**src/rtl/sys_pkg.sv**
```systemverilog
// rtl/sys_pkg.sv - shared opcodes and FSM state encoding for the command decoders
package sys_pkg;

    localparam logic [7:0] CMD_WR = 8'hAA;
    localparam logic [7:0] CMD_RD = 8'hBB;

    typedef enum logic [2:0] {
        ST_IDLE    = 3'd0,
        ST_WR_ADDR = 3'd1,
        ST_WR_DATA = 3'd2,
        ST_RD_ADDR = 3'd3,
        ST_RD_WAIT = 3'd4,
        ST_TX_SEND = 3'd5
    } state_e;

endpackage

```
**src/rtl/sys_cmd_decoder_if.sv**
```systemverilog
// rtl/sys_cmd_decoder_if.sv - UART/register-file bundle seen by the command decoder
interface sys_cmd_decoder_if #(
    parameter int DATA_WIDTH = 8,
    parameter int ADDR_WIDTH = 4
);
    logic [DATA_WIDTH-1:0] RX_P_DATA;
    logic                  RX_D_VLD;
    logic [DATA_WIDTH-1:0] RdData;
    logic                  RdData_VLD;
    logic                  TX_BUSY;
    logic                  WrEn;
    logic                  RdEn;
    logic [ADDR_WIDTH-1:0] Address;
    logic [DATA_WIDTH-1:0] WrData;
    logic [DATA_WIDTH-1:0] TX_P_DATA;
    logic                  TX_D_VLD;
    logic                  CMD_ERR;

    // Decoder side
    modport slave (
        input  RX_P_DATA, RX_D_VLD, RdData, RdData_VLD, TX_BUSY,
        output WrEn, RdEn, Address, WrData, TX_P_DATA, TX_D_VLD, CMD_ERR
    );

    // Environment side (UART + register file)
    modport master (
        output RX_P_DATA, RX_D_VLD, RdData, RdData_VLD, TX_BUSY,
        input  WrEn, RdEn, Address, WrData, TX_P_DATA, TX_D_VLD, CMD_ERR
    );
endinterface

```
**src/rtl/sys_cmd_decoder.sv**
```systemverilog
// rtl/sys_cmd_decoder.sv - UART byte-frame decoder driving register file reads/writes
module sys_cmd_decoder
    import sys_pkg::*;
#(
    parameter int                    DATA_WIDTH = 8,
    parameter int                    ADDR_WIDTH = 4,
    parameter logic [DATA_WIDTH-1:0] CMD_WR     = sys_pkg::CMD_WR,
    parameter logic [DATA_WIDTH-1:0] CMD_RD     = sys_pkg::CMD_RD,
    parameter int                    RD_TIMEOUT = 4
) (
    input  logic              clk,
    input  logic              rst,
    sys_cmd_decoder_if.slave  bus
);

    localparam int CNT_W = $clog2(RD_TIMEOUT + 1);

    state_e                state_q, state_d;
    logic [CNT_W-1:0]      cnt_q, cnt_d;
    logic [ADDR_WIDTH-1:0] addr_q, addr_d;
    logic [DATA_WIDTH-1:0] wr_data_q, wr_data_d;
    logic [DATA_WIDTH-1:0] tx_data_q, tx_data_d;
    logic                  wr_en_q, wr_en_d;
    logic                  rd_en_q, rd_en_d;
    logic                  tx_vld_q, tx_vld_d;
    logic                  cmd_err_q, cmd_err_d;

    // Next-state and next-output decode; every output is registered one cycle later
    always_comb begin
        state_d   = state_q;
        cnt_d     = cnt_q;
        addr_d    = addr_q;
        wr_data_d = wr_data_q;
        tx_data_d = tx_data_q;
        wr_en_d   = 1'b0;
        rd_en_d   = 1'b0;
        tx_vld_d  = 1'b0;
        cmd_err_d = 1'b0;
        case (state_q)
            ST_IDLE: begin
                if (bus.RX_D_VLD) begin
                    if (bus.RX_P_DATA == CMD_WR)      state_d = ST_WR_ADDR;
                    else if (bus.RX_P_DATA == CMD_RD) state_d = ST_RD_ADDR;
                    else                              cmd_err_d = 1'b1;
                end
            end
            ST_WR_ADDR: begin
                if (bus.RX_D_VLD) begin
                    addr_d  = bus.RX_P_DATA[ADDR_WIDTH-1:0];
                    state_d = ST_WR_DATA;
                end
            end
            ST_WR_DATA: begin
                if (bus.RX_D_VLD) begin
                    wr_data_d = bus.RX_P_DATA;
                    wr_en_d   = 1'b1;
                    state_d   = ST_IDLE;
                end
            end
            ST_RD_ADDR: begin
                if (bus.RX_D_VLD) begin
                    addr_d  = bus.RX_P_DATA[ADDR_WIDTH-1:0];
                    rd_en_d = 1'b1;
                    cnt_d   = '0;
                    state_d = ST_RD_WAIT;
                end
            end
            ST_RD_WAIT: begin
                // Counter holds the number of cycles elapsed since the RdEn cycle
                if (bus.RX_D_VLD) cmd_err_d = 1'b1;
                if (bus.RdData_VLD) begin
                    tx_data_d = bus.RdData;
                    state_d   = ST_TX_SEND;
                end else if (cnt_q == CNT_W'(RD_TIMEOUT)) begin
                    cmd_err_d = 1'b1;
                    state_d   = ST_IDLE;
                end else begin
                    cnt_d = cnt_q + CNT_W'(1);
                end
            end
            ST_TX_SEND: begin
                if (bus.RX_D_VLD) cmd_err_d = 1'b1;
                if (!bus.TX_BUSY) begin
                    tx_vld_d = 1'b1;
                    state_d  = ST_IDLE;
                end
            end
            default: state_d = ST_IDLE;
        endcase
    end

    // State and output registers; reset abandons any frame and pending strobe
    always_ff @(posedge clk or posedge rst) begin
        if (rst) begin
            state_q   <= ST_IDLE;
            cnt_q     <= '0;
            addr_q    <= '0;
            wr_data_q <= '0;
            tx_data_q <= '0;
            wr_en_q   <= 1'b0;
            rd_en_q   <= 1'b0;
            tx_vld_q  <= 1'b0;
            cmd_err_q <= 1'b0;
        end else begin
            state_q   <= state_d;
            cnt_q     <= cnt_d;
            addr_q    <= addr_d;
            wr_data_q <= wr_data_d;
            tx_data_q <= tx_data_d;
            wr_en_q   <= wr_en_d;
            rd_en_q   <= rd_en_d;
            tx_vld_q  <= tx_vld_d;
            cmd_err_q <= cmd_err_d;
        end
    end

    assign bus.WrEn      = wr_en_q;
    assign bus.RdEn      = rd_en_q;
    assign bus.Address   = addr_q;
    assign bus.WrData    = wr_data_q;
    assign bus.TX_P_DATA = tx_data_q;
    assign bus.TX_D_VLD  = tx_vld_q;
    assign bus.CMD_ERR   = cmd_err_q;

endmodule

```
**src/flat_wrapper.sv**
```systemverilog
// flat-port wrapper written by rule: the top's interface ports become plain ports
module sys_cmd_decoder_flat import sys_pkg::*;
#(
    parameter int                    DATA_WIDTH = 8,
    parameter int                    ADDR_WIDTH = 4,
    parameter logic [DATA_WIDTH-1:0] CMD_WR     = sys_pkg::CMD_WR,
    parameter logic [DATA_WIDTH-1:0] CMD_RD     = sys_pkg::CMD_RD,
    parameter int                    RD_TIMEOUT = 4
)
  (clk, rst, bus_RX_P_DATA, bus_RX_D_VLD, bus_RdData, bus_RdData_VLD, bus_TX_BUSY, bus_WrEn, bus_RdEn, bus_Address, bus_WrData, bus_TX_P_DATA, bus_TX_D_VLD, bus_CMD_ERR);
  sys_cmd_decoder_if #(.DATA_WIDTH(DATA_WIDTH), .ADDR_WIDTH(ADDR_WIDTH)) bus_i ();
  input  logic clk;
  input  logic rst;
  input wire logic [$bits(bus_i.RX_P_DATA)-1:0] bus_RX_P_DATA;
  input wire logic [$bits(bus_i.RX_D_VLD)-1:0] bus_RX_D_VLD;
  input wire logic [$bits(bus_i.RdData)-1:0] bus_RdData;
  input wire logic [$bits(bus_i.RdData_VLD)-1:0] bus_RdData_VLD;
  input wire logic [$bits(bus_i.TX_BUSY)-1:0] bus_TX_BUSY;
  output wire logic [$bits(bus_i.WrEn)-1:0] bus_WrEn;
  output wire logic [$bits(bus_i.RdEn)-1:0] bus_RdEn;
  output wire logic [$bits(bus_i.Address)-1:0] bus_Address;
  output wire logic [$bits(bus_i.WrData)-1:0] bus_WrData;
  output wire logic [$bits(bus_i.TX_P_DATA)-1:0] bus_TX_P_DATA;
  output wire logic [$bits(bus_i.TX_D_VLD)-1:0] bus_TX_D_VLD;
  output wire logic [$bits(bus_i.CMD_ERR)-1:0] bus_CMD_ERR;
  assign bus_i.RX_P_DATA = bus_RX_P_DATA;
  assign bus_i.RX_D_VLD = bus_RX_D_VLD;
  assign bus_i.RdData = bus_RdData;
  assign bus_i.RdData_VLD = bus_RdData_VLD;
  assign bus_i.TX_BUSY = bus_TX_BUSY;
  assign bus_WrEn = bus_i.WrEn;
  assign bus_RdEn = bus_i.RdEn;
  assign bus_Address = bus_i.Address;
  assign bus_WrData = bus_i.WrData;
  assign bus_TX_P_DATA = bus_i.TX_P_DATA;
  assign bus_TX_D_VLD = bus_i.TX_D_VLD;
  assign bus_CMD_ERR = bus_i.CMD_ERR;
  sys_cmd_decoder #(.DATA_WIDTH(DATA_WIDTH), .ADDR_WIDTH(ADDR_WIDTH), .CMD_WR(CMD_WR), .CMD_RD(CMD_RD), .RD_TIMEOUT(RD_TIMEOUT)) u_core (.clk(clk), .rst(rst), .bus(bus_i));
endmodule
```
**config.mk**
```make
export PLATFORM = ihp-sg13g2
export DESIGN_NAME = sys_cmd_decoder_flat
export DESIGN_NICKNAME = d
export VERILOG_FILES = /design/src/rtl/sys_pkg.sv /design/src/rtl/sys_cmd_decoder_if.sv /design/src/rtl/sys_cmd_decoder.sv /design/src/flat_wrapper.sv
export SDC_FILE = /design/constraint.sdc
export NUM_CORES = 1
export LEC_CHECK = 0
export ABC_AREA = 1
export BUFFER_PORTS_ARGS = -buffer_cell sg13g2_buf_2
export CORE_UTILIZATION = 46
export CTS_CLUSTER_SIZE = 5
export DETAILED_ROUTE_END_ITERATION = 10
export PLACE_DENSITY = 0.83
export SYNTH_ARGS = -nofsm -noshare
export SYNTH_HDL_FRONTEND = slang
export SYNTH_SLANG_ARGS = --single-unit
```
**constraint.sdc**
```tcl
create_clock -name clk -period 0.97 [get_ports clk]
set_clock_uncertainty 0.15 [all_clocks]
set_input_delay 0.0485 -clock clk [delete_from_list [all_inputs] [get_ports clk]]
set_output_delay 0.0485 -clock clk [all_outputs]
set_load 0.03 [all_outputs]
```
==> results_dict.tcl, run 1 <==
set metrics [dict create \
    grt_overflow_total 0 \
    status "finished with violations" \
    ys_types 21 \
    path_cells "inv_4 > nand2_2 > nor2_2 > nand2_2 > a22oi_1 > buf_2 > a21oi_1" \
    final_cell_mix "buf_2 (48), buf_1 (34), dfrbpq_1 (27)" \
    final_common_cell "buf_2" \
    fin_crit_sh 1.09 \
    holdWs_ns 0.0702 \
    cts_buffer_depth 2 \
    area_delta_synth_final_pct 52.4 \
    vias_per_cell 5.45 \
    critPathRequiredTime_ns 0.92 \
    grt_usage 0.0766 \
    synth.largest_area_cell "dfrbpq_1" \
    grt_pass1_wl_um 9220 \
    fillers 191 \
    criticalPathCategory "register to register" \
    die_x_um 108 \
    hp-class "input port to register" \
    cts-root-buf "buf_4" \
    dp_hpwl_um 3740 \
    p_leak_nw 110 \
    p_per_area_nw_per_um2 1460 \
    cts_num_sinks 30 \
    rsz0062_at_grt "yes" \
    setup_violations 19 \
    worstMarginPinSlew_ns 0.210 \
    cts_made_buffers 9 \
    wl_metal2_um 3550 \
    ant_nets 0 \
    peakVddDrop_uv 11700 \
    path_common_cell "nand2_2" \
    critPathArrivalTime_ns 1.01 \
    path_clk_slew_ns 0.04 \
    ys_ff_latch 30 \
    wirelength_um 5990 \
    cp_slowest_stage_delay_ns 0.21 \
    path_buf_inv 2 \
    grt_max_degree 9 \
    seq_area_frac_synth 0.607 \
    placementRows 18 \
    clk_latency_ns 0.22 \
    fin_ws_ns -0.0885 \
    ys_warn_count 1 \
    yosys.area.top_type_share 0.607 \
    num_antenna_cells 0 \
    violations "negative setup slack" \
    core_area_um2 4900 \
    p_total_w 0.00540 \
    crit_path_end_kind "register" \
    synth.avg_cell_area_um2 18.8 \
    portBuffers 44 \
    start_kind "register" \
    wire_per_inst_um 24.7 \
    die_y_um 108 \
    wl_metal4_um 124 \
    slew_violations 0 \
    syn-cell-area_um2 2420 \
    r2r_slack_ns -0.09 \
    ioPinCount 45 \
    fmax_mhz 945 \
    antenna_found_initial 0 \
    critPathMaxFanout 5 \
    fanout_violations 0 \
    start_util 0.494 \
    slew_headroom 0.916 \
    drive_gt1_frac 0.358 \
    drtIter0Drc 138 \
    place_ws_ns -0.0908 \
    syn_nets 150 \
    fin_crit_ns 1.06 \
    h-tree-depth 3 \
    syn_inst 129 \
    max_cap_viol_count 0 \
    first_pass_iters 4 \
    wl_metal3_um 2320 \
    grt_pass1_vias 1362 \
    cts_tree "done" \
    finalHoldViolCount 0 \
    drc 0 \
    vias 1325 \
    tapCellCount 0 \
    synthTopCellsByArea "dfrbpq_1 (61%), mux2_1 (9.0%), nand2_1 (7.5%)" \
    die_area_um2 11600 \
    cp_top_family "simple AND/OR/NAND/NOR gates" \
    crit_slowest_cell "dfrbpq_2" \
    gp_congestion 0.471 \
    nets 259 \
]
-- cells in the mapped netlist (all sizes together) --
cell / n
nand2: 27
a22oi: 1
xnor2: 2
nor2: 10
nor3: 2
dfrbpq: 30
nand3: 8
o21ai: 10
nor2b: 2
nand4: 1
and2: 1
nand2b: 1
mux2: 12
buf: 4
nand3b: 1
inv: 11
a21oi: 6
-- worst paths after layout --
path                                       startpoint                      end  depth (start not counted)
worst max-delay path                u_core.state_q[1]          u_core.cnt_q[1]                          7
worst min-delay path                      bus_TX_BUSY        u_core.state_q[2]                          5
worst max register to register      u_core.state_q[1]          u_core.cnt_q[1]                          7
worst min register to register  u_core.bus.Address[3]    u_core.bus.Address[3]                          2
max in group asynchronous                         rst     u_core.bus.WrData[2]                          5
min in group asynchronous                         rst  u_core.bus.TX_P_DATA[5]                          3
-- power by group --
| part | internal [W] | total (W) | switching (W) |
|---|---|---|---|
| Sequential | 0.00244 | 0.00266 | 0.000222 |
| Clock | 0.000403 | 0.000729 | 0.000326 |
| Combinational | 0.000873 | 0.00201 | 0.00114 |
-- layer usage --
| layer | vias to the layer above | part of all wire | GRT usage |
|---|---|---|---|
| Metal1 | 674 | - | - |
| Metal2 | 614 | 0.59 | 0.216 |
| Metal3 | 37 | 0.39 | 0.104 |
| Metal4 | 0 | 0.021 | 0 |
| Metal5 | - | 0 | 0 |
-- stage by stage --
stage               cell area, um^2  utilization  TNS, ns  cells
global route                   3690        0.753    -2.28    243
global placement               3030        0.619   -0.137    198
detailed placement             3030        0.619   -0.873    198
floorplan                      2440            -  -0.0989    129
finish                         3690        0.753   -0.839    243
CTS                            3640        0.743   -0.657    242
-- sequential cells by signal, summed over array words and instances, names as in the netlist --
| register | count |
|---|---|
| u_core.bus.TX_P_DATA | 8 |
| u_core.bus.CMD_ERR | 1 |
| u_core.bus.RdEn | 1 |
| u_core.cnt_q | 3 |
| u_core.bus.WrData | 8 |
| u_core.state_q | 3 |
| u_core.bus.WrEn | 1 |
| u_core.bus.TX_D_VLD | 1 |
| u_core.bus.Address | 4 |
-- cell type report --
cell class / instances / area (um^2) / area share
clock buffer: 14 / 167 / 0.0452
clock inverter: 2 / 10.9 / 0.00295
sequential: 30 / 1480 / 0.400
inverter: 11 / 67.1 / 0.0182
multi-input combinational: 84 / 898 / 0.243
timing repair buffer: 102 / 1070 / 0.291
-- repair_timing --
| action | in CTS | in global routing |
|---|---|---|
| gates resized for setup | 10 | 11 |
| setup buffers | 8 | 4 |
| pin swaps | 6 | 7 |
| hold buffers | 20 | 0 |
| hold endpoints to repair | 25 | 0 |
| setup endpoints to repair | 20 | 29 |
-- logic make-up (layout without fill, tap and decap cells) --
family | count (synthesis) | in the layout | synth area share
flip-flops | 30 | 30 | 0.607
XOR/XNOR | 2 | 2 | 0.0120
multiplexers | 12 | 12 | 0.0899
AND/OR/NAND/NOR | 53 | 53 | 0.179
AO/OA/AOI/OAI | 17 | 17 | 0.0644
buffers and inverters | 15 | 129 | 0.0479
-- worst reg2reg max path: cells and delay by family, from the launching register on --
kind,cells,stage delay [ns]
AO/OA/AOI/OAI,2,0.19
buffers and inverters,2,0.16
flip-flops,1,0.21
AND/OR/NAND/NOR,3,0.23
Power figures use the tool's default switching activity.
==> inputs of run 2 (changes only) <==
--- a/config.mk
+++ b/config.mk
@@ -7,10 +7,10 @@
 export LEC_CHECK = 0
 export ABC_AREA = 1
 export BUFFER_PORTS_ARGS = -buffer_cell sg13g2_buf_2
-export CORE_UTILIZATION = 46
+export CORE_UTILIZATION = 55
 export CTS_CLUSTER_SIZE = 5
 export DETAILED_ROUTE_END_ITERATION = 10
-export PLACE_DENSITY = 0.83
+export PLACE_DENSITY = 0.92
 export SYNTH_ARGS = -nofsm -noshare
 export SYNTH_HDL_FRONTEND = slang
 export SYNTH_SLANG_ARGS = --single-unit
==> constraint.sdc (replaced) <==
create_clock -name clk -period 1.35 [get_ports clk]
set_clock_uncertainty 0.15 [all_clocks]
set_input_delay 0.0675 -clock clk [delete_from_list [all_inputs] [get_ports clk]]
set_output_delay 0.0675 -clock clk [all_outputs]
set_load 0.03 [all_outputs]
==> run 2 against run 1 <==
  * The flow now finishes without violations
  * Sequential cell count did not move
  * Critical path depth fell by 1
  * First-iteration DRC count fell by 29%
  * Sequential share of layout area rose by 4.8 points
  * Die area fell by 11%
  * Power fell by 35%
  * Register-to-register slack improved by 0.15 ns
  * Critical endpoint is now u_core.bus.CMD_ERR
  * Largest power group unchanged
==> results_dict.tcl, run 2 (synthesized netlist as in run 1, its figures left out) <==
set metrics [dict create \
    status "complete, no violations" \
    critPathMaxFanout 6 \
    drc 0 \
    start_kind "register" \
    criticalPathCategory "register to register" \
    p_per_area_nw_per_um2 1060 \
    gp_congestion 0.519 \
    vias 1303 \
    critPathArrivalTime_ns 1.25 \
    die_area_um2 10300 \
    slew_violations 0 \
    fmax_mhz 775 \
    fin_ws_ns 0.0591 \
    wirelength_um 6320 \
    path_clk_slew_ns 0.06 \
    wl_metal2_um 3570 \
    first_pass_iters 4 \
    path_common_cell "a21oi_1" \
    num_antenna_cells 0 \
    cts_tree "done" \
    dp_hpwl_um 3550 \
    wl_metal4_um 509 \
    fillers 136 \
    area_delta_synth_final_pct 35.7 \
    cts_num_sinks 30 \
    top_usage_layer "Metal2" \
    die_y_um 101 \
    cts-root-buf "buf_2" \
    hp-class "register to register" \
    wire_per_inst_um 30.0 \
    cts_made_buffers 9 \
    grt_max_degree 9 \
    fin_crit_sh 0.956 \
    p_total_w 0.00349 \
    portBuffers 44 \
    placementRows 17 \
    grt_usage 0.0868 \
    cp_slowest_stage_delay_ns 0.39 \
    setup_violations 0 \
    grtUsagemetal3 0.102 \
    final_common_cell "buf_2" \
    final_cell_mix "buf_2 (54), dfrbpq_1 (28), nand2_1 (24)" \
    ant_nets 0 \
    tns_ns 0 \
    rsz0062_at_grt "no" \
    path_cells "inv_4 > nand2_2 > nor2_2 > a21oi_1 > dlygate4sd3_1 > a21oi_1" \
    drtIter0Drc 98 \
    start_util 0.573 \
    p_leak_nw 92.9 \
    clk_latency_ns 0.23 \
    crit_slowest_cell "dlygate4sd3_1" \
    grt_overflow_total 0 \
    peakVddDrop_uv 5800 \
    drive_gt1_frac 0.294 \
    critPathRequiredTime_ns 1.30 \
    ioPinCount 45 \
    vias_per_cell 6.18 \
    nets 232 \
    wl_metal3_um 2240 \
    h-tree-depth 3 \
    finalHoldViolCount 0 \
    slew_headroom 0.905 \
    use_metal4 0.0128 \
    use_metal2 0.258 \
    grt_pass1_wl_um 9450 \
    max_cap_viol_count 0 \
    worstMarginPinSlew_ns 0.239 \
    place_ws_ns 0.119 \
    fanout_violations 0 \
    core_area_um2 4230 \
    tapCellCount 0 \
    cts_buffer_depth 2 \
    antenna_found_initial 0 \
    die_x_um 101 \
    fin_crit_ns 1.29 \
    crit_path_end_kind "register" \
    grt_pass1_vias 1274 \
    r2r_slack_ns 0.06 \
]
==> run 2: changes by cell type in the layout (fill, tap and decap cells not counted), moves of 2 or more <==
cell | before | now
nand2_2 | 12 | 3
nor2_1 | 5 | 8
nand2_1 | 15 | 24
nor2_2 | 5 | 2
buf_1 | 34 | 9
buf_8 | 3 | 0
a21oi_1 | 4 | 6
buf_2 | 48 | 54
buf_4 | 11 | 0
a21oi_2 | 2 | 0
==> run 2: metal layers <==
metal	up-vias	part of all wire
Metal5	-	0
Metal4	0	0.081
Metal3	69	0.36
Metal2	624	0.56
Metal1	610	-
==> run 2: worst paths after layout <==
| path | to | startpoint | depth (start not counted) |
|---|---|---|---|
| min | u_core.bus.Address[1] | u_core.bus.Address[1] | 2 |
| max in group asynchronous | u_core.bus.WrEn | rst | 4 |
| min in group asynchronous | u_core.bus.WrData[0] | rst | 3 |
| min reg2reg | u_core.bus.Address[1] | u_core.bus.Address[1] | 2 |
| max | u_core.bus.CMD_ERR | u_core.state_q[1] | 6 |
| max reg2reg | u_core.bus.CMD_ERR | u_core.state_q[1] | 6 |
==> run 2: critical path, delay by kind of cell (launching register included) <==
kind | cells | cell delay (ns)
and+or+nand+nor | 2 | 0.20
buffers and inverters | 2 | 0.43
DFF | 1 | 0.23
AOI/OAI and AO/OA | 2 | 0.16
==> run 2: layout make-up <==
type | count | area, um^2 | share of cell area
flip-flops and latches | 30 | 1470 | 0.448
multi-input cells | 84 | 840 | 0.256
repair buffers | 75 | 816 | 0.248
clock buffers | 9 | 81.6 | 0.0248
inverters | 11 | 65.3 | 0.0199
clock inverters | 2 | 10.9 | 0.00331
==> run 2: timing repair <==
| item | in CTS | in global routing |
|---|---|---|
| hold endpoints to repair | 28 | 0 |
| setup buffers | 0 | 2 |
| setup endpoints to repair | 0 | 9 |
| hold buffers | 21 | 0 |
| resized for setup | 0 | 4 |
==> run 2: through the flow <==
stage,instance area [um^2],instances,hold slack [ns],util
finish,3290,211,0.152,0.778
global placement,2830,177,0.0556,0.669
CTS,3260,209,0.146,0.772
floorplan,2420,129,-0.0244,-
detailed placement,2830,177,0.0599,0.669
global route,3290,211,0.162,0.778
==> run 2: where the power goes <==
group          internal, W  total, W  switching (W)
logic             0.000463   0.00121       0.000750
clock network     0.000135  0.000341       0.000205
registers          0.00175   0.00194       0.000189
total              0.00234   0.00349        0.00114
==> inputs of run 3 (changes only) <==
--- a/config.mk
+++ b/config.mk
@@ -7,10 +7,11 @@
 export LEC_CHECK = 0
 export ABC_AREA = 1
 export BUFFER_PORTS_ARGS = -buffer_cell sg13g2_buf_2
-export CORE_UTILIZATION = 55
+export CORE_UTILIZATION = 56
+export CTS_BUF_LIST = sg13g2_buf_8
 export CTS_CLUSTER_SIZE = 5
 export DETAILED_ROUTE_END_ITERATION = 10
-export PLACE_DENSITY = 0.92
+export PLACE_DENSITY = 0.94
 export SYNTH_ARGS = -nofsm -noshare
 export SYNTH_HDL_FRONTEND = slang
 export SYNTH_SLANG_ARGS = --single-unit
==> run 3 against run 2 <==
  * Clock power increased by 120%
  * Design area increased by 3.1%
  * Critical path depth increased by 1
  * Sequential share of layout area decreased by 1.5 points
  * Largest cell class unchanged
  * Combinational power about the same
  * Critical endpoint is now u_core.cnt_q[1]
  * Largest power group unchanged
  * Cell count decreased by 0.95%
  * Count of clock-buffer cells in the layout unchanged
  * Worst hold slack got worse by 0.14 ns
  * Critical path type is now input port to register
  * Worst setup slack got worse by 0.024 ns
==> results_dict.tcl, run 3 (synthesized netlist as in run 1, its figures left out) <==
set metrics [dict create \
    worstMarginPinSlew_ns 0.226 \
    cts_made_buffers 9 \
    finalHoldViolCount 0 \
    p_leak_nw 85.0 \
    critPathRequiredTime_ns 1.24 \
    path_cells "dlygate4sd3_1 > buf_2 > nor2b_2 > nand3_1 > a22oi_1 > buf_1 > a21oi_1" \
    r2r_slack_ns 0.09 \
    multi_input_area_um2 851 \
    final_common_cell "buf_2" \
    cp_slowest_stage_delay_ns 0.34 \
    peakVddDrop_uv 7130 \
    hp-start "bus_RdData_VLD" \
    drtIter0Drc 104 \
    area_delta_synth_final_pct 40.0 \
    fmax_mhz 760 \
    dp_hpwl_um 3630 \
    cts-root-buf "buf_8" \
    rsz0062_at_grt "yes" \
    cp_top_family "buffers and inverters" \
    portBuffers 44 \
    die_area_um2 10200 \
    setup_violations 0 \
    nets 230 \
    die_y_um 101 \
    path_buf_inv 3 \
    vias 1315 \
    crit_slowest_cell "dlygate4sd3_1" \
    cts_tree "done" \
    criticalPathCategory "input port to register" \
    p_per_area_nw_per_um2 1140 \
    cts_buffer_depth 2 \
    final_cell_mix "buf_2 (45), dfrbpq_1 (30), nand2_1 (23)" \
    fillers 137 \
    grt_max_degree 9 \
    core_area_um2 4190 \
    wire_per_inst_um 28.9 \
    whs_path_depth 4 \
    slew_violations 0 \
    vias_per_cell 6.29 \
    grt_pass1_wl_um 9090 \
    fanout_violations 0 \
    num_antenna_cells 0 \
    place_area_um2 2840 \
    fin_crit_sh 0.974 \
    h-tree-depth 3 \
    r2r-end "u_core.cnt_q[1]" \
    r2r-start "u_core.state_q[1]" \
    placementRows 17 \
    fin_crit_ns 1.32 \
    grt_overflow_total 0 \
    start_util 0.577 \
    seq_area_um2 1470 \
    hp-class "input port to register" \
    drive_gt1_frac 0.306 \
    ant_nets 0 \
    status "complete, no violations" \
    tns_ns 0 \
    drc 0 \
    p_total_w 0.00388 \
    gp_congestion 0.455 \
    wl_metal4_um 567 \
    slew_headroom 0.910 \
    critPathMaxFanout 4 \
    ioPinCount 45 \
    fin_util 0.808 \
    crit_path_end_kind "register" \
    critPathArrivalTime_ns 1.21 \
    holdWs_ns 0.0150 \
    die_x_um 101 \
    wl_metal3_um 2140 \
    reg2reg_depth 7 \
    grt_usage 0.0875 \
    path_clk_slew_ns 0.02 \
    wirelength_um 6040 \
    grt_pass1_vias 1273 \
    final_area_um2 3390 \
    clk_latency_ns 0.16 \
    cts_num_sinks 30 \
    max_cap_viol_count 0 \
    start_kind "input port" \
    tapCellCount 0 \
    wl_metal2_um 3320 \
    antenna_found_initial 0 \
    holdPathEnd "u_core.cnt_q[0]" \
    first_pass_iters 4 \
]
==> run 3: timing repair <==
| item | 4_1_cts | 5_1_grt |
|---|---|---|
| setup buffers | 0 | 3 |
| setup endpoints to repair | 0 | 15 |
| gates resized for setup | 0 | 5 |
| hold endpoints to repair | 22 | 0 |
| hold buffers | 18 | 0 |
==> run 3: how the worst max path moves through the flow <==
| stage | to | cells past startpoint | startpoint | slack, ns |
|---|---|---|---|---|
| finish | u_core.cnt_q[1] | 7 | bus_RX_D_VLD | 0.03 |
| global route | u_core.cnt_q[1] | 7 | bus_RX_D_VLD | -0.02 |
| CTS | u_core.cnt_q[2] | 7 | bus_RX_D_VLD | 0.03 |
| detailed placement | u_core.bus.TX_P_DATA[2] | 6 | u_core.state_q[1] | 0.11 |
| global placement | u_core.bus.TX_P_DATA[7] | 6 | u_core.state_q[1] | 0.21 |
| floorplan | u_core.cnt_q[2] | 7 | u_core.state_q[1] | 0.30 |
==> run 3: tightest hold or removal path, stage by stage <==
cell and delay [ns]:
buf_2 0.08, nor2_2 0.05, nor2_1 0.05, a21oi_1 0.04
==> run 3: cell type report <==
class,count,area share
flip-flops and latches,30,0.433
multi-input cells,84,0.251
repair buffers,73,0.231
clock buffers,9,0.0626
inverters,11,0.0193
clock inverters,2,0.00321
==> run 3: stage by stage <==
step,cells,setup WS (ns)
6_report,209,0.0347
5_1_grt,209,-0.0205
4_1_cts,206,0.0303
3_5_place_dp,177,0.110
3_3_place_gp,177,0.207
2_1_floorplan,129,0.300
==> run 3: where the power goes <==
group | total (W) | internal, W | switching (W)
logic | 0.00121 | 0.000473 | 0.000740
registers | 0.00192 | 0.00175 | 0.000169
clock network | 0.000744 | 0.000492 | 0.000252
==> run 3: per-layer routing <==
layer   track usage  share of wire  vias to the layer above
Metal1            -              -                      613
Metal2        0.247           0.55                      629
Metal4       0.0179          0.094                        2
Metal3        0.106           0.35                       71
Metal5            0         0.0022                        -
